Note: the PDK is modified. The flow below ran on ASAP7 with modified .lib files, in which the cells' delays, pin capacitances and power were randomly rescaled. The results are therefore not those of the original ASAP7. The other PDK files (.lef, .gds, wire RC) are unchanged.

### src/rtl/mem_arbiter.sv
// -----------------------------------------------------------------------------
// mem_arbiter
//
// Round-robin arbiter that lets NCORES cores share one single-port RAM.
// Each access runs IDLE -> ACCESS -> RESP: the RAM strobe (mem_en/mem_we plus
// address and write data) is driven during ACCESS, the RAM answers one cycle
// later, and that answer is passed to rdata during RESP while the winner's ack
// bit pulses for one cycle. The round-robin pointer moves to the core after the
// winner each time a new winner is picked from IDLE.
//
// Build option:
//   ARB_LOCK_EN  when defined, a granted core that holds req and lock during
//                RESP keeps the bus and goes straight back to ACCESS (2 cycles
//                per access). When undefined, lock is ignored and RESP always
//                returns to IDLE.
//
// Parameters:
//   NCORES  number of requesting cores (2..8)
//   AW      shared-memory address width
//   DW      shared-memory data width
//
// Ports:
//   clk        clock, all state changes on the rising edge
//   reset_n    asynchronous active-low reset
//   req        per-core request, held until that core's ack
//   we         per-core write (1) / read (0), stable while req is high
//   addr       per-core address, core i at [i*AW +: AW]
//   wdata      per-core write data, core i at [i*DW +: DW]
//   lock       per-core bus-lock request (only with ARB_LOCK_EN)
//   gnt        one-hot grant (registered)
//   ack        one-hot, one-cycle completion pulse (registered)
//   rdata      read data, valid in the cycle ack is high
//   mem_en     RAM enable (registered)
//   mem_we     RAM write enable (registered)
//   mem_addr   RAM address (registered)
//   mem_wdata  RAM write data (registered)
//   mem_rdata  RAM read data, valid one cycle after mem_en
// -----------------------------------------------------------------------------
module mem_arbiter #(
   parameter int NCORES = 4,
   parameter int AW     = 16,
   parameter int DW     = 8
) (
   input  logic                 clk,
   input  logic                 reset_n,
   input  logic [NCORES-1:0]    req,
   input  logic [NCORES-1:0]    we,
   input  logic [NCORES*AW-1:0] addr,
   input  logic [NCORES*DW-1:0] wdata,
   input  logic [NCORES-1:0]    lock,
   output logic [NCORES-1:0]    gnt,
   output logic [NCORES-1:0]    ack,
   output logic [DW-1:0]        rdata,
   output logic                 mem_en,
   output logic                 mem_we,
   output logic [AW-1:0]        mem_addr,
   output logic [DW-1:0]        mem_wdata,
   input  logic [DW-1:0]        mem_rdata
);

   localparam int              PW       = (NCORES > 1) ? $clog2(NCORES) : 1;
   localparam logic [PW:0]     NC_W     = (PW+1)'(NCORES);
   localparam logic [PW-1:0]   LAST_IDX = PW'(NCORES-1);

   typedef enum logic [1:0] {
      IDLE   = 2'd0,
      ACCESS = 2'd1,
      RESP   = 2'd2
   } state_t;

   state_t              state_reg;
   logic [PW-1:0]       ptr_reg;
   logic [PW-1:0]       winner_reg;
   logic [NCORES-1:0]   gnt_reg;
   logic [NCORES-1:0]   ack_reg;
   logic                mem_en_reg;
   logic                mem_we_reg;
   logic [AW-1:0]       mem_addr_reg;
   logic [DW-1:0]       mem_wdata_reg;

   logic [AW-1:0]       addr_arr  [NCORES];
   logic [DW-1:0]       wdata_arr [NCORES];

   logic                win_found;
   logic [PW-1:0]       win_idx;
   logic [PW:0]         search_sum;
   logic [PW-1:0]       search_idx;
   logic [PW-1:0]       ptr_next;
   logic [NCORES-1:0]   win_onehot;
   logic [PW-1:0]       sel_idx;
   logic                lock_keep;

   // Unpack the flat per-core buses into indexable arrays.
   genvar gi;
   generate
      for (gi = 0; gi < NCORES; gi++) begin : g_slice
         assign addr_arr[gi]  = addr[gi*AW +: AW];
         assign wdata_arr[gi] = wdata[gi*DW +: DW];
      end
   endgenerate

   // Round-robin search: first set req bit starting at ptr_reg, wrapping
   // modulo NCORES (works for non-power-of-two core counts too).
   always_comb begin
      win_found  = 1'b0;
      win_idx    = '0;
      search_sum = '0;
      search_idx = '0;
      for (int k = 0; k < NCORES; k++) begin
         search_sum = {1'b0, ptr_reg} + (PW+1)'(k);
         if (search_sum >= NC_W) begin
            search_sum = search_sum - NC_W;
         end
         search_idx = search_sum[PW-1:0];
         if (!win_found && req[search_idx]) begin
            win_found = 1'b1;
            win_idx   = search_idx;
         end
      end
   end

   assign ptr_next   = (win_idx == LAST_IDX) ? '0 : win_idx + 1'b1;
   assign win_onehot = NCORES'(1) << win_idx;

   // Source of the next RAM strobe: the fresh winner when leaving IDLE,
   // otherwise the core that already owns the bus (locked continuation).
   assign sel_idx = (state_reg == IDLE) ? win_idx : winner_reg;

`ifdef ARB_LOCK_EN
   assign lock_keep = req[winner_reg] & lock[winner_reg];
`else
   logic lock_unused;
   assign lock_unused = ^lock;
   assign lock_keep   = 1'b0;
`endif

   always_ff @(posedge clk or negedge reset_n) begin
      if (!reset_n) begin
         state_reg     <= IDLE;
         ptr_reg       <= '0;
         winner_reg    <= '0;
         gnt_reg       <= '0;
         ack_reg       <= '0;
         mem_en_reg    <= 1'b0;
         mem_we_reg    <= 1'b0;
         mem_addr_reg  <= '0;
         mem_wdata_reg <= '0;
      end else begin
         case (state_reg)
            IDLE: begin
               ack_reg <= '0;
               if (win_found) begin
                  state_reg     <= ACCESS;
                  winner_reg    <= win_idx;
                  ptr_reg       <= ptr_next;
                  gnt_reg       <= win_onehot;
                  mem_en_reg    <= 1'b1;
                  mem_we_reg    <= we[sel_idx];
                  mem_addr_reg  <= addr_arr[sel_idx];
                  mem_wdata_reg <= wdata_arr[sel_idx];
               end
            end

            ACCESS: begin
               // The RAM samples the strobe on this edge; ack lines up with
               // the cycle in which its read data appears.
               state_reg  <= RESP;
               mem_en_reg <= 1'b0;
               mem_we_reg <= 1'b0;
               ack_reg    <= gnt_reg;
            end

            RESP: begin
               ack_reg <= '0;
               if (lock_keep) begin
                  // Locked owner keeps gnt and the pointer; new operands.
                  state_reg     <= ACCESS;
                  mem_en_reg    <= 1'b1;
                  mem_we_reg    <= we[sel_idx];
                  mem_addr_reg  <= addr_arr[sel_idx];
                  mem_wdata_reg <= wdata_arr[sel_idx];
               end else begin
                  state_reg <= IDLE;
                  gnt_reg   <= '0;
               end
            end

            default: begin
               state_reg  <= IDLE;
               gnt_reg    <= '0;
               ack_reg    <= '0;
               mem_en_reg <= 1'b0;
               mem_we_reg <= 1'b0;
            end
         endcase
      end
   end

   assign gnt       = gnt_reg;
   assign ack       = ack_reg;
   assign mem_en    = mem_en_reg;
   assign mem_we    = mem_we_reg;
   assign mem_addr  = mem_addr_reg;
   assign mem_wdata = mem_wdata_reg;
   assign rdata     = mem_rdata;

endmodule

### config.mk
export PLATFORM = asap7
export DESIGN_NAME = mem_arbiter
export DESIGN_NICKNAME = d
export VERILOG_FILES = /design/src/rtl/mem_arbiter.sv
export SDC_FILE = /design/constraint.sdc
export NUM_CORES = 1
export LEC_CHECK = 0
export ABC_AREA = 1
export BUFFER_PORTS_ARGS = -buffer_cell BUFx2_ASAP7_75t_R
export CAP_MARGIN = 20
export CORE_ASPECT_RATIO = 1.2
export CORE_UTILIZATION = 47
export CORNER = TC
export DETAILED_ROUTE_END_ITERATION = 10
export GPL_TIMING_DRIVEN = 0
export PLACE_DENSITY = 0.84
export RECOVER_POWER = 25
export REMOVE_ABC_BUFFERS = 1
export SLEW_MARGIN = 10
export SYNTH_ARGS = -nofsm -noshare
export SYNTH_HDL_FRONTEND = slang
export SYNTH_SLANG_ARGS = --single-unit
export TC_NLDM_LIB_FILES = /design/modified/asap7sc7p5t_AO_RVT_TT_nldm_211120.lib /design/modified/asap7sc7p5t_INVBUF_RVT_TT_nldm_220122.lib /design/modified/asap7sc7p5t_OA_RVT_TT_nldm_211120.lib /design/modified/asap7sc7p5t_SIMPLE_RVT_TT_nldm_211120.lib /design/modified/asap7sc7p5t_SEQ_RVT_TT_nldm_220123.lib
### constraint.sdc
# times in ps, capacitances in fF
create_clock -name clk -period 285 [get_ports clk]
set_clock_uncertainty 15 [all_clocks]
set_input_delay 14.25 -clock clk [delete_from_list [all_inputs] [get_ports clk]]
set_output_delay 14.25 -clock clk [all_outputs]
set_load 1 [all_outputs]
### asap7_excerpts/config.mk
# Excerpt of asap7/config.mk
# A value set with ?= is a default, which the design's own settings replace.
export DONT_USE_CELLS          = *x1p*_ASAP7* *xp*_ASAP7*
export DONT_USE_CELLS          += SDF* ICG*
export IO_PLACER_H             ?= M4
export IO_PLACER_V             ?= M5
export MIN_ROUTING_LAYER       ?= M2
export MIN_CLK_ROUTING_LAYER   ?= M4
export MAX_ROUTING_LAYER       ?= M7
### asap7_excerpts/tech.lef
# Excerpt of asap7/lef/asap7_tech_1x_201209.lef
LAYER M1
  TYPE ROUTING ;
  DIRECTION VERTICAL ;
  PITCH 0.036 ;
  WIDTH 0.018 ;
END M1
LAYER M2
  TYPE ROUTING ;
  DIRECTION HORIZONTAL ;
  WIDTH 0.018 ;
  PITCH 0.045 0.036 ;
END M2
LAYER M3
  TYPE ROUTING ;
  DIRECTION VERTICAL ;
  PITCH 0.036 ;
  WIDTH 0.018 ;
END M3
LAYER M4
  TYPE ROUTING ;
  DIRECTION HORIZONTAL ;
  PITCH 0.048 ;
  WIDTH 0.024 ;
END M4
LAYER M5
  TYPE ROUTING ;
  DIRECTION VERTICAL ;
  PITCH 0.048 ;
  WIDTH 0.024 ;
END M5
LAYER M6
  TYPE ROUTING ;
  DIRECTION HORIZONTAL ;
  PITCH 0.064 ;
  WIDTH 0.032 ;
END M6
LAYER M7
  TYPE ROUTING ;
  DIRECTION VERTICAL ;
  PITCH 0.064 ;
  WIDTH 0.032 ;
  TYPE ROUTING ;
  DIRECTION VERTICAL ;
END M7
# Excerpt of asap7/lef/asap7sc7p5t_28_R_1x_220121a.lef
SITE asap7sc7p5t
  CLASS CORE ;
  SIZE 0.054 BY 0.270 ;
END asap7sc7p5t
### asap7_excerpts/setRC.tcl
# Excerpt of asap7/setRC.tcl
# kohm/um and fF/um, for estimates until the routed wires are extracted.
set_layer_rc -layer M2 -resistance 4.62311E-02 -capacitance 1.84542E-01
set_layer_rc -layer M3 -resistance 3.63251E-02 -capacitance 1.53955E-01
set_layer_rc -layer M4 -resistance 2.03083E-02 -capacitance 1.89434E-01
set_layer_rc -layer M5 -resistance 1.93005E-02 -capacitance 1.71593E-01
set_layer_rc -layer M6 -resistance 1.18619E-02 -capacitance 1.76146E-01
set_layer_rc -layer M7 -resistance 1.25311E-02 -capacitance 1.47030E-01
set_wire_rc -signal -resistance 3.23151E-02 -capacitance 1.73323E-01
set_wire_rc -clock -resistance 5.13971E-02 -capacitance 1.44549E-01
### asap7_excerpts/modified/cells.lib
/* Modified .lib (not the original ASAP7 values) */
/* An excerpt, not the whole library; the values are the modified ones that the flow read. Cells:
   for some kinds of gate, the type with the most total area after synthesis of the first run. It
   also covers part of the worst setup path after synthesis of the first run. Delay tables are given
   for some arcs of that path, cut to the rows and columns near its slews and loads. The other
   tables are samples, cut to their first index points. Units and nominal conditions, the same in
   each file, are given once. Everything else is left out. */
/* /design/modified/asap7sc7p5t_AO_RVT_TT_nldm_211120.lib (modified) */
library (asap7sc7p5t_AO_RVT_TT_nldm_211120) {
  delay_model : table_lookup;
  capacitive_load_unit (1,ff);
  leakage_power_unit : "1pW";
  time_unit : "1ps";
  voltage_unit : "1V";
  nom_voltage : 0.7;
  lu_table_template (delay_template_7x7_x1) {
    variable_1 : input_net_transition;
    variable_2 : total_output_net_capacitance;
  }
  power_lut_template (power_template_7x7_x1) {
    variable_1 : input_transition_time;
    variable_2 : total_output_net_capacitance;
  }
  cell (AOI21x1_ASAP7_75t_R) {
    area : 0.11664;
    leakage_power () {
      value : 126.959;
    }
    pin (Y) {
      direction : output;
      function : "(!A1 * !B) + (!A2 * !B)";
      max_capacitance : 23.04;
      timing () {
        related_pin : "A2";
        timing_sense : negative_unate;
        timing_type : combinational;
        cell_fall (delay_template_7x7_x1) {
          index_1 ("10, 20");
          index_2 ("0.72, 1.44");
          values ( \
            "6.85866, 8.46579", \
            "8.33332, 10.1547" \
          );
        }
      }
      internal_power () {
        related_pin : "B";
        when : "(!A1 * !A2)";
        rise_power (power_template_7x7_x1) {
          index_1 ("5, 10, 20");
          index_2 ("0.36, 0.72");
          values ( \
            "0.289169, 0.293669", \
            "0.28262, 0.288216", \
            "0.282321, 0.282251" \
          );
        }
      }
    }
    pin (A1) {
      direction : input;
      capacitance : 1.34615;
      rise_capacitance : 1.32958;
      fall_capacitance : 1.34615;
    }
    pin (A2) {
      direction : input;
      capacitance : 1.16558;
      rise_capacitance : 1.16558;
      fall_capacitance : 1.16458;
    }
    pin (B) {
      direction : input;
      capacitance : 1.37259;
      rise_capacitance : 1.37259;
      fall_capacitance : 1.3702;
    }
  }
}
/* /design/modified/asap7sc7p5t_INVBUF_RVT_TT_nldm_220122.lib (modified) */
library (asap7sc7p5t_INVBUF_RVT_TT_nldm_211120) {
  lu_table_template (delay_template_7x7_x1) {
    variable_1 : input_net_transition;
    variable_2 : total_output_net_capacitance;
  }
  cell (BUFx2_ASAP7_75t_R) {
    area : 0.0729;
    leakage_power () {
      value : 90.0412;
    }
    pin (Y) {
      direction : output;
      function : "A";
      max_capacitance : 92.16;
    }
    pin (A) {
      direction : input;
      capacitance : 0.512908;
      rise_capacitance : 0.512908;
      fall_capacitance : 0.512861;
    }
  }
  cell (BUFx6f_ASAP7_75t_R) {
    area : 0.1458;
    pin (Y) {
      direction : output;
      function : "A";
      max_capacitance : 184.32;
      timing () {
        related_pin : "A";
        timing_sense : positive_unate;
        timing_type : combinational;
        cell_fall (delay_template_7x7_x1) {
          index_1 ("5, 10, 20");
          index_2 ("2.88, 5.76, 11.52, 23.04");
          values ( \
            "14.2702, 16.2939, 19.6777, 25.7178", \
            "15.9172, 17.9426, 21.3332, 27.3826", \
            "19.1344, 21.131, 24.522, 30.557" \
          );
        }
      }
    }
    pin (A) {
      direction : input;
      capacitance : 1.15476;
      rise_capacitance : 1.15362;
      fall_capacitance : 1.15476;
    }
  }
  cell (INVx1_ASAP7_75t_R) {
    area : 0.04374;
    leakage_power () {
      value : 58.321;
    }
    pin (Y) {
      direction : output;
      function : "!A";
      max_capacitance : 46.08;
    }
    pin (A) {
      direction : input;
      capacitance : 0.669522;
      rise_capacitance : 0.669522;
      fall_capacitance : 0.669219;
    }
  }
  cell (INVx2_ASAP7_75t_R) {
    area : 0.05832;
    pin (Y) {
      direction : output;
      function : "!A";
      max_capacitance : 92.16;
      timing () {
        related_pin : "A";
        timing_sense : negative_unate;
        timing_type : combinational;
        cell_rise (delay_template_7x7_x1) {
          index_1 ("20, 40");
          index_2 ("2.88, 5.76, 11.52, 23.04");
          values ( \
            "14.671, 20.5727, 31.7918, 54.2258", \
            "19.8827, 27.5331, 39.2042, 61.5575" \
          );
        }
      }
    }
    pin (A) {
      direction : input;
      capacitance : 1.28823;
      rise_capacitance : 1.28823;
      fall_capacitance : 1.28694;
    }
  }
}
/* /design/modified/asap7sc7p5t_OA_RVT_TT_nldm_211120.lib (modified) */
library (asap7sc7p5t_OA_RVT_TT_nldm_211120) {
  lu_table_template (delay_template_7x7_x1) {
    variable_1 : input_net_transition;
    variable_2 : total_output_net_capacitance;
  }
  cell (OAI21x1_ASAP7_75t_R) {
    area : 0.11664;
    leakage_power () {
      value : 147.089;
    }
    pin (Y) {
      direction : output;
      function : "(!A1 * !A2) + (!B)";
      max_capacitance : 46.08;
      timing () {
        related_pin : "A1";
        timing_sense : negative_unate;
        timing_type : combinational;
        cell_rise (delay_template_7x7_x1) {
          index_1 ("5, 10");
          index_2 ("0.72, 1.44");
          values ( \
            "12.6046, 16.0813", \
            "14.4553, 17.9669" \
          );
        }
      }
    }
    pin (A1) {
      direction : input;
      capacitance : 1.29038;
      rise_capacitance : 1.29038;
      fall_capacitance : 1.27258;
    }
    pin (A2) {
      direction : input;
      capacitance : 1.1049;
      rise_capacitance : 1.1049;
      fall_capacitance : 1.10481;
    }
    pin (B) {
      direction : input;
      capacitance : 1.4508;
      rise_capacitance : 1.44832;
      fall_capacitance : 1.4508;
    }
  }
}
/* /design/modified/asap7sc7p5t_SIMPLE_RVT_TT_nldm_211120.lib (modified) */
library (asap7sc7p5t_SIMPLE_RVT_TT_nldm_211120) {
  lu_table_template (delay_template_7x7_x1) {
    variable_1 : input_net_transition;
    variable_2 : total_output_net_capacitance;
  }
  power_lut_template (power_template_7x7_x1) {
    variable_1 : input_transition_time;
    variable_2 : total_output_net_capacitance;
  }
  cell (AND2x2_ASAP7_75t_R) {
    area : 0.08748;
    leakage_power () {
      value : 98.8588;
    }
    pin (Y) {
      direction : output;
      function : "(A * B)";
      max_capacitance : 92.16;
      timing () {
        related_pin : "B";
        timing_sense : positive_unate;
        timing_type : combinational;
        cell_fall (delay_template_7x7_x1) {
          index_1 ("20, 40");
          index_2 ("1.44, 2.88, 5.76");
          values ( \
            "19.498, 21.9711, 26.2188", \
            "24.6661, 27.225, 31.4596" \
          );
        }
      }
    }
    pin (A) {
      direction : input;
      capacitance : 0.492993;
      rise_capacitance : 0.492993;
      fall_capacitance : 0.479505;
    }
    pin (B) {
      direction : input;
      capacitance : 0.536848;
      rise_capacitance : 0.536546;
      fall_capacitance : 0.536848;
    }
  }
  cell (NAND2x1_ASAP7_75t_R) {
    area : 0.08748;
    leakage_power () {
      value : 60.2154;
    }
    pin (Y) {
      direction : output;
      function : "(!A) + (!B)";
      max_capacitance : 46.08;
      internal_power () {
        related_pin : "B";
        rise_power (power_template_7x7_x1) {
          index_1 ("5, 10, 20");
          index_2 ("0.72, 1.44");
          values ( \
            "0.157055, 0.163302", \
            "0.150876, 0.155771", \
            "0.144764, 0.148488" \
          );
        }
      }
    }
    pin (A) {
      direction : input;
      capacitance : 0.960478;
      rise_capacitance : 0.960478;
      fall_capacitance : 0.925352;
    }
    pin (B) {
      direction : input;
      capacitance : 0.960621;
      rise_capacitance : 0.959178;
      fall_capacitance : 0.960621;
    }
  }
  cell (NAND2x2_ASAP7_75t_R) {
    area : 0.1458;
    pin (Y) {
      direction : output;
      function : "(!A) + (!B)";
      max_capacitance : 92.16;
      timing () {
        related_pin : "B";
        timing_sense : negative_unate;
        timing_type : combinational;
        cell_rise (delay_template_7x7_x1) {
          index_1 ("10, 20");
          index_2 ("1.44, 2.88");
          values ( \
            "6.89765, 8.94162", \
            "9.01204, 11.3359" \
          );
        }
      }
    }
    pin (A) {
      direction : input;
      capacitance : 1.86439;
      rise_capacitance : 1.86439;
      fall_capacitance : 1.79211;
    }
    pin (B) {
      direction : input;
      capacitance : 1.97833;
      rise_capacitance : 1.977;
      fall_capacitance : 1.97833;
    }
  }
  cell (NOR2x1_ASAP7_75t_R) {
    area : 0.08748;
    leakage_power () {
      value : 87.8072;
    }
    pin (Y) {
      direction : output;
      function : "(!A * !B)";
      max_capacitance : 46.08;
      timing () {
        related_pin : "A";
        timing_sense : negative_unate;
        timing_type : combinational;
        cell_rise (delay_template_7x7_x1) {
          index_1 ("5, 10");
          index_2 ("0.72, 1.44");
          values ( \
            "10.7305, 13.9744", \
            "12.469, 15.7384" \
          );
        }
      }
    }
    pin (A) {
      direction : input;
      capacitance : 0.991346;
      rise_capacitance : 0.954106;
      fall_capacitance : 0.991346;
    }
    pin (B) {
      direction : input;
      capacitance : 1.00701;
      rise_capacitance : 1.00701;
      fall_capacitance : 1.00456;
    }
  }
  cell (OR3x1_ASAP7_75t_R) {
    area : 0.08748;
    leakage_power () {
      value : 88.9079;
    }
    pin (Y) {
      direction : output;
      function : "(A) + (B) + (C)";
      max_capacitance : 46.08;
      timing () {
        related_pin : "A";
        timing_sense : positive_unate;
        timing_type : combinational;
        cell_fall (delay_template_7x7_x1) {
          index_1 ("5, 10, 20, 40");
          index_2 ("2.88, 5.76, 11.52");
          values ( \
            "28.9298, 37.356, 53.0586", \
            "29.7679, 38.2153, 53.8893", \
            "32.1085, 40.562, 56.2635", \
            "36.7146, 45.1453, 60.8729" \
          );
        }
      }
    }
    pin (A) {
      direction : input;
      capacitance : 0.745301;
      rise_capacitance : 0.745301;
      fall_capacitance : 0.742659;
    }
    pin (B) {
      direction : input;
      capacitance : 0.696858;
      rise_capacitance : 0.682596;
      fall_capacitance : 0.696858;
    }
    pin (C) {
      direction : input;
      capacitance : 0.697218;
      rise_capacitance : 0.681626;
      fall_capacitance : 0.697218;
    }
  }
  cell (TIEHIx1_ASAP7_75t_R) {
    area : 0.04374;
    leakage_power () {
      value : 0.692698;
    }
    pin (H) {
      direction : output;
      function : "1";
    }
  }
  cell (XNOR2x1_ASAP7_75t_R) {
    area : 0.17496;
    leakage_power () {
      value : 141.732;
    }
    pin (Y) {
      direction : output;
      function : "(A * B) + (!A * !B)";
      max_capacitance : 46.08;
      timing () {
        related_pin : "A";
        timing_sense : positive_unate;
        timing_type : combinational;
        when : "B";
        cell_rise (delay_template_7x7_x1) {
          index_1 ("5, 10, 20");
          index_2 ("0.72, 1.44, 2.88");
          values ( \
            "17.7261, 19.7244, 22.913", \
            "19.0462, 20.9566, 24.2185", \
            "21.925, 23.8259, 27.126" \
          );
        }
      }
    }
    pin (A) {
      direction : input;
      capacitance : 1.64112;
      rise_capacitance : 1.60527;
      fall_capacitance : 1.64112;
    }
    pin (B) {
      direction : input;
      capacitance : 1.63766;
      rise_capacitance : 1.62588;
      fall_capacitance : 1.63766;
    }
  }
}
/* /design/modified/asap7sc7p5t_SEQ_RVT_TT_nldm_220123.lib (modified) */
library (asap7sc7p5t_SEQ_RVT_TT_nldm_220123) {
  lu_table_template (delay_template_7x7) {
    variable_1 : input_net_transition;
    variable_2 : total_output_net_capacitance;
  }
  power_lut_template (passive_power_template_7x1) {
    variable_1 : input_transition_time;
  }
  cell (DFFASRHQNx1_ASAP7_75t_R) {
    area : 0.37908;
    leakage_power () {
      value : 279.898;
    }
    pin (QN) {
      direction : output;
      function : "IQN";
      max_capacitance : 46.08;
      timing () {
        related_pin : "CLK";
        timing_sense : non_unate;
        timing_type : rising_edge;
        cell_fall (delay_template_7x7) {
          index_1 ("5, 10");
          index_2 ("1.44, 2.88, 5.76");
          values ( \
            "53.4824, 61.8388, 74.1937", \
            "55.0693, 63.4298, 75.7845" \
          );
        }
      }
    }
    pin (CLK) {
      direction : input;
      capacitance : 0.620285;
      rise_capacitance : 0.620285;
      fall_capacitance : 0.617869;
      internal_power () {
        when : "(!D * !RESETN * !SETN * !QN)";
        rise_power (passive_power_template_7x1) {
          index_1 ("5, 10");
          values ( \
            "0.352458, 0.348623" \
          );
        }
      }
    }
    pin (D) {
      direction : input;
      capacitance : 0.75265;
      rise_capacitance : 0.75265;
      fall_capacitance : 0.748732;
    }
    pin (RESETN) {
      direction : input;
      capacitance : 0.991319;
      rise_capacitance : 0.991319;
      fall_capacitance : 0.988014;
    }
    pin (SETN) {
      direction : input;
      capacitance : 1.44646;
      rise_capacitance : 1.4435;
      fall_capacitance : 1.44646;
    }
    ff (IQN,IQNN) {
      clear : "!SETN";
      clocked_on : "CLK";
      next_state : "!D";
      preset : "!RESETN";
    }
  }
}
# results with the modified .lib
# Word level (Yosys, flattened, before mapping)
# Index checks and enable logic that the tools add are counted.
dict set report word_totals {
  register_bits 40
  inputBits 118
  out_inout_bits 42
  wordCells 84
}
dict set report op_classes {
  n_addsub 8
  order_cmp 10
  n_eq_ne 4
  shift 1
  n_mux 39
  bitwise_logic 3
  n_reduce_logical 10
}
# op n
set op_table {}
lappend op_table {{16-bit binary-select mux with 2-bit select} 1}
lappend op_table {{16-bit two-way mux} 2}
lappend op_table {{2-bit two-way mux} 11}
lappend op_table {{8-bit binary-select mux with 2-bit select} 1}
lappend op_table {{8-bit two-way mux} 2}
lappend op_table {{2-bit by 3-bit < comparator with 1-bit output, second input constant} 5}
lappend op_table {{3-bit greater-or-equal comparator, second input constant} 4}
lappend op_table {{1-bit two-way mux} 11}
lappend op_table {{1-bit binary-select mux with 2-bit select} 5}
lappend op_table {{4-bit two-way mux} 2}
lappend op_table {{4-bit one-hot mux with 2 select lines} 1}
lappend op_table {{2-bit by 1-bit subtractor with 2-bit output, second input constant} 4}
lappend op_table {{2-bit by 2-bit adder with 3-bit output, second input constant} 2}
lappend op_table {{2-bit AND reduction} 3}
lappend op_table {{2-bit equality test, second input constant} 2}
lappend op_table {{1-bit one-hot mux with 2 select lines} 2}
lappend op_table {{2-bit one-hot mux with 2 select lines} 1}
lappend op_table {{1-bit by 2-bit << shifter with 4-bit output, first input constant} 1}
lappend op_table {{2-bit by 1-bit adder with 3-bit output, second input constant} 1}
lappend op_table {{2-bit by 3-bit greater-or-equal comparator with 1-bit output, second input constant} 1}
lappend op_table {{1-bit logical AND} 3}
lappend op_table {{1-bit zero test} 3}
lappend op_table {{2-bit inverter with 3-bit output} 1}
lappend op_table {{2-bit by 1-bit adder with 2-bit output, second input constant} 1}
lappend op_table {{other kinds (4)} 5}

# Depth between registers and ports, before layout
# Gate-level depths: netlist of the first run.
dict set report depth {
  ltp_word 19
  ltp_mapped 16
}

# Least setup slack after synthesis of the first run
# OpenSTA, ideal clock, no wires.
dict set report synth_timing {
  kind {register to register}
  start {register ptr_reg[0]}
  end {register mem_addr_reg[0] (netlist: mem_addr[0])}
  t_arrival_ps 281.2
  path_slack_ps -31.5
  path_stages_with_launch 14
  path_buffers 2
  synth_period_minus_slack_ps 316.5
  cell_sequence {DFFASRHQNx1 > INVx2 > NAND2x1 > NAND2x2 > NAND2x2 > OR3x1 > AND2x2 > BUFx6f > NAND2x2 > BUFx3 > NAND3x1 > NAND2x1 > AOI21x1 > AOI21x1}
}
dict set report synth_between {
  elab_chain_cells 19
}
# element line_no
set synth_rtl {}
lappend synth_rtl {{start: declaration} 72} ;# logic [PW-1:0] ptr_reg;
lappend synth_rtl {{start signal: assignment} 155} ;# ptr_reg <= ptr_next;
lappend synth_rtl {{branches (longest 19 deep; another with 2-bit by 1-bit adder with 3-bit output)} --}
lappend synth_rtl {{end signal: assignment} 159} ;# mem_addr_reg <= addr_arr[sel_idx];
lappend synth_rtl {{end signal: assignment} 180} ;# mem_addr_reg <= addr_arr[sel_idx];
lappend synth_rtl {{end: declaration} 78} ;# logic [AW-1:0] mem_addr_reg;
# Parallel ways; which one is timed is not known. The select of a mux whose other input is x is not followed.
# A chain may end at the register's enable or synchronous reset.

# Final worst setup path of the first run
dict set report layout_timing {
  start {register ptr_reg[0]}
  end {register mem_addr_reg[6] (netlist: mem_addr[6])}
}
# The elaborated chain is that of the path after synthesis.

# The excerpt's cells in the synthesized netlist of the first run
# cell_type n total_area_um2
set synth_cell_usage {}
lappend synth_cell_usage {DFFASRHQNx1 40 15.163}
lappend synth_cell_usage {NAND2x1 115 10.060}
lappend synth_cell_usage {AOI21x1 51 5.949}
lappend synth_cell_usage {INVx1 53 2.318}
lappend synth_cell_usage {NOR2x1 26 2.274}
lappend synth_cell_usage {BUFx2 21 1.531}
lappend synth_cell_usage {NAND2x2 6 0.875}
lappend synth_cell_usage {AND2x2 4 0.350}
lappend synth_cell_usage {OAI21x1 3 0.350}
lappend synth_cell_usage {BUFx6f 2 0.292}
lappend synth_cell_usage {OR3x1 2 0.175}
lappend synth_cell_usage {XNOR2x1 1 0.175}
lappend synth_cell_usage {INVx2 2 0.117}
lappend synth_cell_usage {TIEHIx1 1 0.044}
lappend synth_cell_usage {{types not in the excerpt (10)} 106 13.953}
lappend synth_cell_usage {{all cells} 433 53.625}

# Worst setup path after synthesis of the first run, arc by arc
# OpenSTA, ideal clock, no wires.
dict set report synth_launch {
  kind {register to register}
  launch_clk_at_ps 0.0
}
# cell_type arc edges input_transition_ps load_fF arc_delay_ps t_out_ps
set synth_arcs {}
lappend synth_arcs {DFFASRHQNx1 {CLK to QN} {rise to fall} 0.0 2.44 57.7 57.7}
lappend synth_arcs {INVx2 {A to Y} {fall to rise} 32.2 7.57 28.4 86.1}
lappend synth_arcs {NAND2x1 {A to Y} {rise to fall} 38.2 3.23 14.9 101.1}
lappend synth_arcs {NAND2x2 {B to Y} {fall to rise} 17.7 2.51 10.2 111.3}
lappend synth_arcs {NAND2x2 {B to Y} {rise to fall} 12.7 3.51 8.2 119.4}
lappend synth_arcs {OR3x1 {A to Y} {fall to fall} 10.3 3.03 30.3 149.7}
lappend synth_arcs {AND2x2 {B to Y} {fall to fall} 22.2 1.15 19.6 169.3}
lappend synth_arcs {BUFx6f {A to Y} {fall to fall} 7.3 7.76 18.2 187.5}
lappend synth_arcs {NAND2x2 {A to Y} {fall to rise} 12.1 10.16 20.4 207.9}
lappend synth_arcs {BUFx3 {A to Y} {rise to rise} 34.6 12.54 36.1 244.0}
lappend synth_arcs {NAND3x1 {A to Y} {rise to fall} 36.7 0.93 9.2 253.2}
lappend synth_arcs {NAND2x1 {A to Y} {fall to rise} 11.6 1.17 9.8 262.9}
lappend synth_arcs {AOI21x1 {A2 to Y} {rise to fall} 11.8 1.16 8.1 271.0}
lappend synth_arcs {AOI21x1 {A2 to Y} {fall to rise} 16.4 0.75 10.2 281.2}
dict set report synth_path_end {
  t_arrival_ps 281.2
  t_required_ps 249.7
  path_slack_ps -31.5
}

# results with the modified .lib
==> summary.txt, run 1 <==
Routing
  • Vias: 5800
  • M3 WL post-DR: 1060 um
  • Routed wl M4: 219 um
  • Final ANT Viol Nets: 0
  • DRT Pass-1 Iters: 4
  • M2 wire length: 525 um
  • Final wirelength: 1980 um
  • Vias per cell: 6.30
  • Initial drt markers: 110
  • # DRC: 0
  • Routed length per instance: 2.15 um

Run status
  • Status: finished, violations left
  • Failing checks: negative setup slack

Worst hold path
  • Worst Hold Class: in2reg

Power and ir drop
  • Power share of the combinational group: 79.9%
  • Peak supply drop: 13.9 mV
  • Int Power: 1250 uW
  • NetSw: 1390 uW
  • Sw Ratio: 52.6%
  • Leakage: 0.0489 uW
  • PD cells: 29900 nW/um2
  • Clock power frac: 4.4%
  • Sequential share of power: 15.7%

Floorplan
  • Die Footprint: 161 um2
  • Die Wd: 11.8 um
  • Die Ht: 13.7 um
  • Num rows: 43
  • Core ar.: 113 um2
  • Starting Density: 47.5%
  • I/O pin count: 160

Worst setup path
  • Setup crit start: ptr_reg[0]$_DFFE_PN0P_
  • Crit Path Class: reg2reg
  • Worst path buffer plus inverter count: 3
  • Critical Path Source Type: register
  • Crit. End Element: register
  • Critical path, cell by cell: INVx3, BUFx3, NAND2x1, NAND2x1, NAND2x1, NAND2x2, NAND2x1, NAND2x1, NAND2x1, NAND2x2, NAND2x2, BUFx16f, NAND2x2, NAND2x1, NAND2x1, AOI21x1, AOI21x1
  • Crit path max fanout: 7
  • Slowest-stage cell, CP: DFFASRHQNx1
  • Reg-to-Reg Start: ptr_reg[0]$_DFFE_PN0P_
  • Reg-to-reg slack, setup: -41 ps
  • CP Data Required Time: 307 ps
  • Critical Path AT: 349 ps
  • CP Depth: 17
  • Critical path endpoint: mem_addr[6]$_DFFE_PN0P_
  • Delay-heaviest family, CP: simple AND/OR/NAND/NOR gates
  • Worst r2r dst: mem_addr[6]$_DFFE_PN0P_
  • Critical path's most frequent cell: NAND2x1
  • Largest stage delay on the critical path: 73 ps
  • Worst r2r path cells: 17

STA
  • Slew Limit Fails: 0
  • Worst slew pin tran: 231 ps
  • Minimum clock period: 326 ps
  • Rel. slew slack: 27.9%
  • Final worst setup slack: -41.1 ps
  • Max Clk Rate: 3070 MHz
  • Fin crit share: 114%
  • RSZ-0062 raised after global routing: true
  • Final setup violation count: 32
  • Final TNS setup: -1011 ps
  • Count of final hold-check violations: 0

CTS
  • CTS root buffer: BUFx4
  • CTS tree: built
  • H-tree levels: 2
  • Clk pin slew, worst setup/hold paths: 27 ps
  • Total CTS buffers: 5
  • Clock Latency Late Sink: 53 ps
  • Clock sink count: 40
  • Worst-case clock buffer depth: 2

Synth
  • Synth top area cells: DFFASRHQNx1 (28%), NAND2x1 (19%), NAND3x1 (18%)
  • Register bit total from synthesis: 40
  • Netlist cell types: 24
  • Top cell type's share of synthesized area: 28.3%
  • Avg Cell Area, Syn: 0.124 um2
  • Mapped Cells: 433
  • Mapped cell area: 53.6 um2
  • Yosys top cell by area: DFFASRHQNx1
  • Sequential share of the synthesized area: 28.3%
  • Ys Warns: 1

Layout
  • # nets final: 951
  • Area delta synth->final: 65.1%
  • Commonest cells after routing, fill and taps aside: BUFx2 (341), NAND2x1 (108), NAND3x1 (56), INVx1 (51), AOI21x1 (51)
  • Fin area: 88.5 um2
  • Max reg flops: 16
  • Antenna cells: 0
  • Share of cells above drive strength 1: 51.0%
  • Filler cells: 447
  • Commonest non-fill, non-tap cell in the layout: BUFx2

Job
  • Max_cap viols: 0

Placed design
  • Final HPWL from detailed placement: 865 um
  • Final weighted congestion in routability-driven placement: 0.542
  • Placed instance area: 66.2 um2
  • Input/output buffers: 139

Global route
  • Grt ovf: 0
  • Vias in the first global route: 5494
  • Total Routing Usage GR: 13.3%
  • Pin count of the biggest net entering global routing: 41
  • First-pass GRT wire length: 2700 um
[cell usage after synthesis (all sizes together)]
cell type / n
AO32: 1
TIEHI: 1
INV: 55
AND2: 4
BUF: 36
AO21: 29
XOR2: 1
NAND3: 59
OAI21: 3
NAND2: 121
OAI22: 2
XNOR2: 1
OA21: 1
DFFASRHQN: 40
NOR2: 26
OR3: 2
AOI21: 51
[metal layers]
layer / up-vias / global-route usage [%] / part of all wire, %
M1: 2126 / - / -
M2: 2979 / 23.6 / 27
M3: 528 / 30.4 / 54
M4: 157 / 4.60 / 11
M5: 10 / 5.40 / 8.3
M6: 0 / 0.403 / 0.15
M7: - / 0 / 0
[worst min path at each step]
stage	to	cells past startpoint	startpoint	slack (ps)
after floorplan	ack[0]$_DFF_PN0_	0	reset_n	-20
after CTS	mem_we$_DFFE_PN0P_	5	we[0]	-25
after detailed placement	rdata[0]	0	mem_rdata[0]	14
after global placement	rdata[0]	0	mem_rdata[0]	14
after global routing	mem_addr[8]$_DFFE_PN0P_	7	addr[56]	0.8
final	mem_we$_DFFE_PN0P_	7	we[1]	0.08
[stage by stage]
stage          instances  utilization, %  power (uW)  hold WS, ps  setup WS [ps]
3_3_place_gp         661            57.5        1880         13.5           -339
3_5_place_dp         665            58.6        2010         13.5           -288
6_report             920            78.5        2640       0.0799          -41.1
5_1_grt              920            78.5        2710        0.776          -47.4
4_1_cts              855            73.6        2490        -25.3          -30.9
2_1_floorplan        436               -        1700        -20.2           -273
[area by class of cell]
cell class	count	area [um2]	share of cell area, %
clock buffers	5	0.510	0.576
clock inverters	3	0.262	0.296
inverters	55	2.54	2.87
multi-input cells	315	35.9	40.5
flip-flops and latches	40	15.2	17.1
well taps	86	2.51	2.83
tie cells	40	1.75	1.98
repair buffers	376	30.0	33.8
[timing repair]
action / in CTS / in global routing
hold endpoints to repair: 65 / 30
cloned: 18 / 1
setup buffers: 21 / 7
pin swaps: 31 / 14
setup endpoints to repair: 35 / 32
resized for setup: 39 / 13
hold buffers: 143 / 59
[cell families (layout without fill, tap and decap cells)]
logic type	after synthesis	count (layout)	synth area share [%]
buffers and inverters	91	439	10.3
DFF	40	40	28.3
xor gates and xnor gates	2	2	0.653
and+or+nand+nor	212	226	43.3
other	1	40	0.0816
AOI/OAI and AO/OA	87	87	17.4
[power by group through the flow]
stage	Sequential, uW	Clock, uW	Combinational, uW
floorplan	423	0	1280
global placement	426	0	1460
detailed placement	428	0	1580
CTS	413	115	1970
global route	418	121	2170
finish	415	117	2110
[worst register-to-register path, stage by stage, from the launching register on]
cell and delay, ps:
DFFASRHQNx1 73, INVx3 27, BUFx3 21, NAND2x1 6, NAND2x1 11, NAND2x1 10, NAND2x2 13, NAND2x1 7
NAND2x1 9, NAND2x1 9, NAND2x2 10, NAND2x2 11, BUFx16f 22, NAND2x2 20, NAND2x1 13, NAND2x1 11
AOI21x1 10, AOI21x1 12
(Power assumes the default switching activity.)
==> run 2, diff against run 1 <==
- BUFFER_PORTS_ARGS: -buffer_cell BUFx2_ASAP7_75t_R -> not set
- CORE_UTILIZATION: 47 -> 64
- CTS_BUF_LIST: not set -> BUFx8_ASAP7_75t_R BUFx16f_ASAP7_75t_R
- DONT_BUFFER_PORTS: not set -> 1
- PLACE_DENSITY: 0.84 -> 0.86
- clock period: 285 -> 340 ps (I/O delays scaled with it)
# results with the modified .lib
==> summary.txt, run 2 (synthesized netlist as in run 1, its figures left out) <==
Run status
  • Failing checks: negative setup slack
  • Status: finished, violations left

Routing
  • Final ANT Viol Nets: 0 (unchanged)
  • Vias: 5455 (-5.9%)
  • # DRC: 0 (unchanged)
  • Routed length per instance: 2.54 um (+18%)
  • Final wirelength: 1910 um (-3.2%)
  • Initial drt markers: 82 (-25%)
  • DRT Pass-1 Iters: 4 (unchanged)
  • Vias per cell: 7.25 (+15%)

STA
  • Rel. slew slack: 33.7% (+5.8 points)
  • Final worst setup slack: -4.95 ps (+36.1 ps)
  • Worst slew pin tran: 212 ps (-18.6 ps)
  • Minimum clock period: 345 ps (+18.9 ps)
  • Count of final hold-check violations: 0 (unchanged)
  • Slew Limit Fails: 0 (unchanged)
  • Max Clk Rate: 2900 MHz (-5.5%)
  • Fin crit share: 101% (-13 points)
  • Final setup violation count: 8 (-75%)
  • WHS: 1.96 ps (+1.88 ps)

Worst setup path
  • Crit path max fanout: 17 (+10)
  • Crit. End Element: register
  • Critical Path Source Type: register
  • Critical Path AT: 357 ps (+9 ps)
  • Worst r2r path cells: 13 (-4)
  • Crit Path Class: reg2reg
  • CP Data Required Time: 352 ps (+45 ps)

Placed design
  • Placed instance area: 55.6 um2 (-16%)
  • Final HPWL from detailed placement: 755 um (-13%)
  • Final weighted congestion in routability-driven placement: 0.564 (+4.2%)
  • Input/output buffers: 0 (-100%)
  • Dpl ws: -266 ps (+22.2 ps)

Layout
  • Commonest cells after routing, fill and taps aside: BUFx2 (203), NAND2x1 (112), NAND3x1 (59), INVx1 (51), AOI21x1 (51)
  • Fin area: 75.0 um2 (-15%)
  • Commonest non-fill, non-tap cell in the layout: BUFx2
  • FF+latch area: 15.2 um2 (unchanged)
  • Max reg flops: 16 (unchanged)
  • Area delta synth->final: 39.9%
  • Antenna cells: 0 (unchanged)
  • Share of cells above drive strength 1: 38.8% (-12 points)
  • Multi-input logic area: 34.6 um2 (-3.4%)
  • # nets final: 797 (-16%)
  • Filler cells: 186 (-58%)

CTS
  • Total CTS buffers: 5 (unchanged)
  • Clock Latency Late Sink: 43 ps (-10 ps)
  • Clock sink count: 40 (unchanged)
  • CTS tree: built
  • Worst-case clock buffer depth: 2 (unchanged)
  • Clk pin slew, worst setup/hold paths: 18 ps (-10 ps)
  • CTS root buffer: BUFx8
  • H-tree levels: 2 (unchanged)

Global route
  • First-pass GRT wire length: 2160 um (-20%)
  • Total Routing Usage GR: 13.4% (+0.076 points)
  • Grt ovf: 0 (unchanged)
  • Vias in the first global route: 4499 (-18%)
  • Pin count of the biggest net entering global routing: 46 (+12%)

Floorplan
  • Core ar.: 80.8 um2 (-28%)
  • Die Footprint: 125 um2 (-23%)
  • I/O pin count: 160 (unchanged)
  • Die Wd: 10.4 um (-12%)
  • Starting Density: 66.3% (+19 points)
  • Die Ht: 12.0 um (-12%)
  • Num rows: 36 (-16%)

Worst hold path
  • Worst Hold Class: in2reg
  • Hold Path Cell Cnt: 5 (-2)

Job
  • Max_cap viols: 0 (unchanged)
## run 2: cell types whose count changed in the layout (fill, tap and decap cells not counted), sizes merged
cell,previous run,this run
BUF,381,231
NAND2,134,130
## run 2: cell type report
cell class | instances | share of cell area [%]
Multi-Input combinational cell | 311 | 46.2
Clock buffer | 5 | 1.17
Tie cell | 40 | 2.33
Clock inverter | 3 | 0.272
Tap cell | 72 | 2.80
Sequential cell | 40 | 20.2
Timing Repair Buffer | 226 | 23.7
Inverter | 55 | 3.36
## run 2: routing by layer
layer	up-vias	global-route usage, %	wire length (um)
M1	1817	-	-
M2	2718	24.4	468
M5	10	6.73	145
M6	2	0.455	4
M3	764	28.4	948
M4	144	5.61	346
M7	-	0	0
## run 2: per-stage QoR
stage | setup TNS (ps) | instances | utilization, %
2_1_floorplan | -6095 | 436 | -
3_3_place_gp | -8002 | 508 | 67.2
3_5_place_dp | -7326 | 512 | 68.8
4_1_cts | 0 | 645 | 82.4
5_1_grt | -85.9 | 752 | 92.8
6_report | -20.2 | 752 | 92.8
## run 2: final timing paths
| check | startpoint | end | slack [ps] |
|---|---|---|---|
| max reg2reg | ptr_reg[0]$_DFFE_PN0P_ | mem_wdata[1]$_DFFE_PN0P_ | -5 |
| max in group asynchronous | reset_n | mem_addr[5]$_DFFE_PN0P_ | 255 |
| min in group asynchronous | reset_n | mem_addr[7]$_DFFE_PN0P_ | 8 |
| max | ptr_reg[0]$_DFFE_PN0P_ | mem_wdata[1]$_DFFE_PN0P_ | -5 |
| min | wdata[10] | mem_wdata[2]$_DFFE_PN0P_ | 2 |
| min reg2reg | winner_reg[0]$_DFFE_PN0P_ | winner_reg[0]$_DFFE_PN0P_ | 43 |
## run 2: critical path, cell delays in order (launching register included)
cell,delay (ps)
DFFASRHQNx1,60
BUFx3,25
INVx5,13
NAND2x1,11
NAND2x1,13
NAND2x2,10
OR3x2,35
AND2x6,25
NAND2x2,13
BUFx5,35
NAND3x1,10
BUFx2,19
AO21x1,19
AOI21x1,12
## run 2: what timing repair did
item / in CTS / in global routing
cloned: 10 / 1
gates resized for setup: 17 / 9
setup buffers: 7 / 12
setup endpoints to repair: 34 / 26
pin swaps: 4 / 5
hold buffers: 109 / 94
hold endpoints to repair: 65 / 25
Power of run 2 is not shown: default switching activity piles up to over one toggle a cycle in this logic, so the estimate is an artifact.
==> run 3, diff against run 2 <==
- PLACE_DENSITY: 0.86 -> 0.8
# results with the modified .lib
==> summary.txt, run 3 (synthesized netlist as in run 1, its figures left out) <==
Floorplan
  • Die Wd: 10.4 um (unchanged)
  • I/O pin count: 160 (unchanged)
  • Num rows: 36 (unchanged)
  • Starting Density: 66.3% (unchanged)
  • Core ar.: 80.8 um2 (unchanged)
  • Die Ht: 12.0 um (unchanged)
  • Die Footprint: 125 um2 (unchanged)

Worst setup path
  • Crit. End Element: register
  • Reg-to-reg slack, setup: -4 ps (about the same)
  • Crit path max fanout: 27 (+10)
  • Crit Path Class: reg2reg
  • CP Data Required Time: 352 ps (about the same)
  • Critical Path Source Type: register
  • Critical Path AT: 357 ps (about the same)

Layout
  • Fin area: 73.9 um2 (-1.5%)
  • Filler cells: 222 (+19%)
  • Max reg flops: 16 (unchanged)
  • Antenna cells: 0 (unchanged)
  • Commonest cells after routing, fill and taps aside: BUFx2 (204), NAND2x1 (115), NAND3x1 (59), INVx1 (53), AOI21x1 (51)
  • Share of cells above drive strength 1: 37.1% (-1.8 points)
  • Area delta synth->final: 37.8%
  • # nets final: 787 (-1.3%)
  • Commonest non-fill, non-tap cell in the layout: BUFx2

CTS
  • Clk pin slew, worst setup/hold paths: 17 ps (about the same)
  • CTS tree: built
  • Clock Latency Late Sink: 43 ps (about the same)
  • Worst-case clock buffer depth: 2 (unchanged)
  • Clock sink count: 40 (unchanged)
  • Total CTS buffers: 5 (unchanged)
  • H-tree levels: 2 (unchanged)
  • CTS root buffer: BUFx8

Routing
  • Routed wl M4: 273 um (-21%)
  • M2 wire length: 431 um (-7.9%)
  • M3 WL post-DR: 915 um (-3.5%)
  • Routed length per instance: 2.38 um (-6.6%)
  • Vias: 5186 (-4.9%)
  • DRT Pass-1 Iters: 6 (+2)
  • Initial drt markers: 99 (+21%)
  • # DRC: 0 (unchanged)
  • Vias per cell: 7.00 (-3.5%)
  • Final ANT Viol Nets: 0 (unchanged)
  • Final wirelength: 1760 um (-7.9%)

Job
  • Max_cap viols: 0 (unchanged)

Global route
  • Vias in the first global route: 4344 (-3.4%)
  • First-pass GRT wire length: 2100 um (-3.0%)
  • Pin count of the biggest net entering global routing: 41 (-11%)
  • Grt ovf: 0 (unchanged)
  • Total Routing Usage GR: 13.0% (-0.36 points)

STA
  • Fin crit share: 101% (-0.15 points)
  • Slew Limit Fails: 0 (unchanged)
  • Rel. slew slack: 35.0% (+1.3 points)
  • Worst slew pin tran: 208 ps (-4.15 ps)
  • Minimum clock period: 344 ps (-0.507 ps)
  • Count of final hold-check violations: 0 (unchanged)
  • Max Clk Rate: 2900 MHz (+0.15%)
  • Final setup violation count: 9 (+1)
  • Final worst setup slack: -4.44 ps (+0.507 ps)

Placed design
  • Input/output buffers: 0 (unchanged)
  • Final weighted congestion in routability-driven placement: 0.558 (-1.1%)
  • Final HPWL from detailed placement: 771 um (+2.1%)
  • Placed instance area: 55.6 um2 (+0.10%)
  • Dpl ws: -229 ps (+37.2 ps)

Worst hold path
  • Worst Hold Class: in2reg

Run status
  • Status: finished, violations left
  • Failing checks: negative setup slack
-- run 3: final timing paths --
check	start	endpoint	cells after the start
worst max register to register	ptr_reg[0]$_DFFE_PN0P_	mem_addr[14]$_DFFE_PN0P_	12
worst min-delay path	req[2]	mem_we$_DFFE_PN0P_	6
min in group asynchronous	reset_n	mem_addr[5]$_DFFE_PN0P_	2
worst min register to register	winner_reg[0]$_DFFE_PN0P_	winner_reg[0]$_DFFE_PN0P_	1
max in group asynchronous	reset_n	mem_wdata[0]$_DFFE_PN0P_	2
worst max-delay path	ptr_reg[0]$_DFFE_PN0P_	mem_addr[14]$_DFFE_PN0P_	12
-- run 3: cell type report --
cell class                      count  area (um2)  share of cell area (%)
Clock buffer                        5       0.875                    1.18
Clock inverter                      2       0.175                   0.237
Timing Repair Buffer              218        17.2                    23.2
Sequential cell                    40        15.2                    20.5
Inverter                           55        2.48                    3.35
Tap cell                           72        2.10                    2.84
Tie cell                           40        1.75                    2.37
Multi-Input combinational cell    309        34.2                    46.3
-- run 3: worst max-delay path: stages, from the launching register on --
cell and delay [ps]:
DFFASRHQNx1 70, INVx3 26, NAND2x1 15, NAND2x2 11, NAND2x2 9, OR3x2 34
AND2x6 26, NAND2x2 11, BUFx16f 24, BUFx8 36, NAND3x1 8, AO21x1 19
AOI21x1 11
-- run 3: repair_timing --
item                                    in CTS  in global routing
setup buffers                                3                  6
hold buffers                               108                 95
endpoints found under the setup margin      34                 24
pin swaps                                    5                  1
endpoints found under the hold margin       65                 25
resized for setup                           12                  3
cloned                                       7                  3
-- run 3: metrics by stage --
stage / util [%] / hold slack [ps] / std cells / TNS [ps]
finish: 91.4 / 0.664 / 741 / -16.1
global route: 91.4 / 1.63 / 741 / -39.0
CTS: 81.6 / -24.0 / 637 / 0
detailed placement: 68.8 / -16.7 / 512 / -6451
global placement: 67.2 / -16.4 / 508 / -8065
floorplan: - / -17.5 / 436 / -6095
-- run 3: layer usage --
layer	track usage, %	vias up	share of wire [%]
M5	6.87	14	7.2
M1	-	1793	-
M3	27.3	629	52
M7	0	-	0.17
M4	4.80	131	16
M2	24.4	2617	24
M6	0.657	2	0.45
Power of run 3 is left out for the same reason.
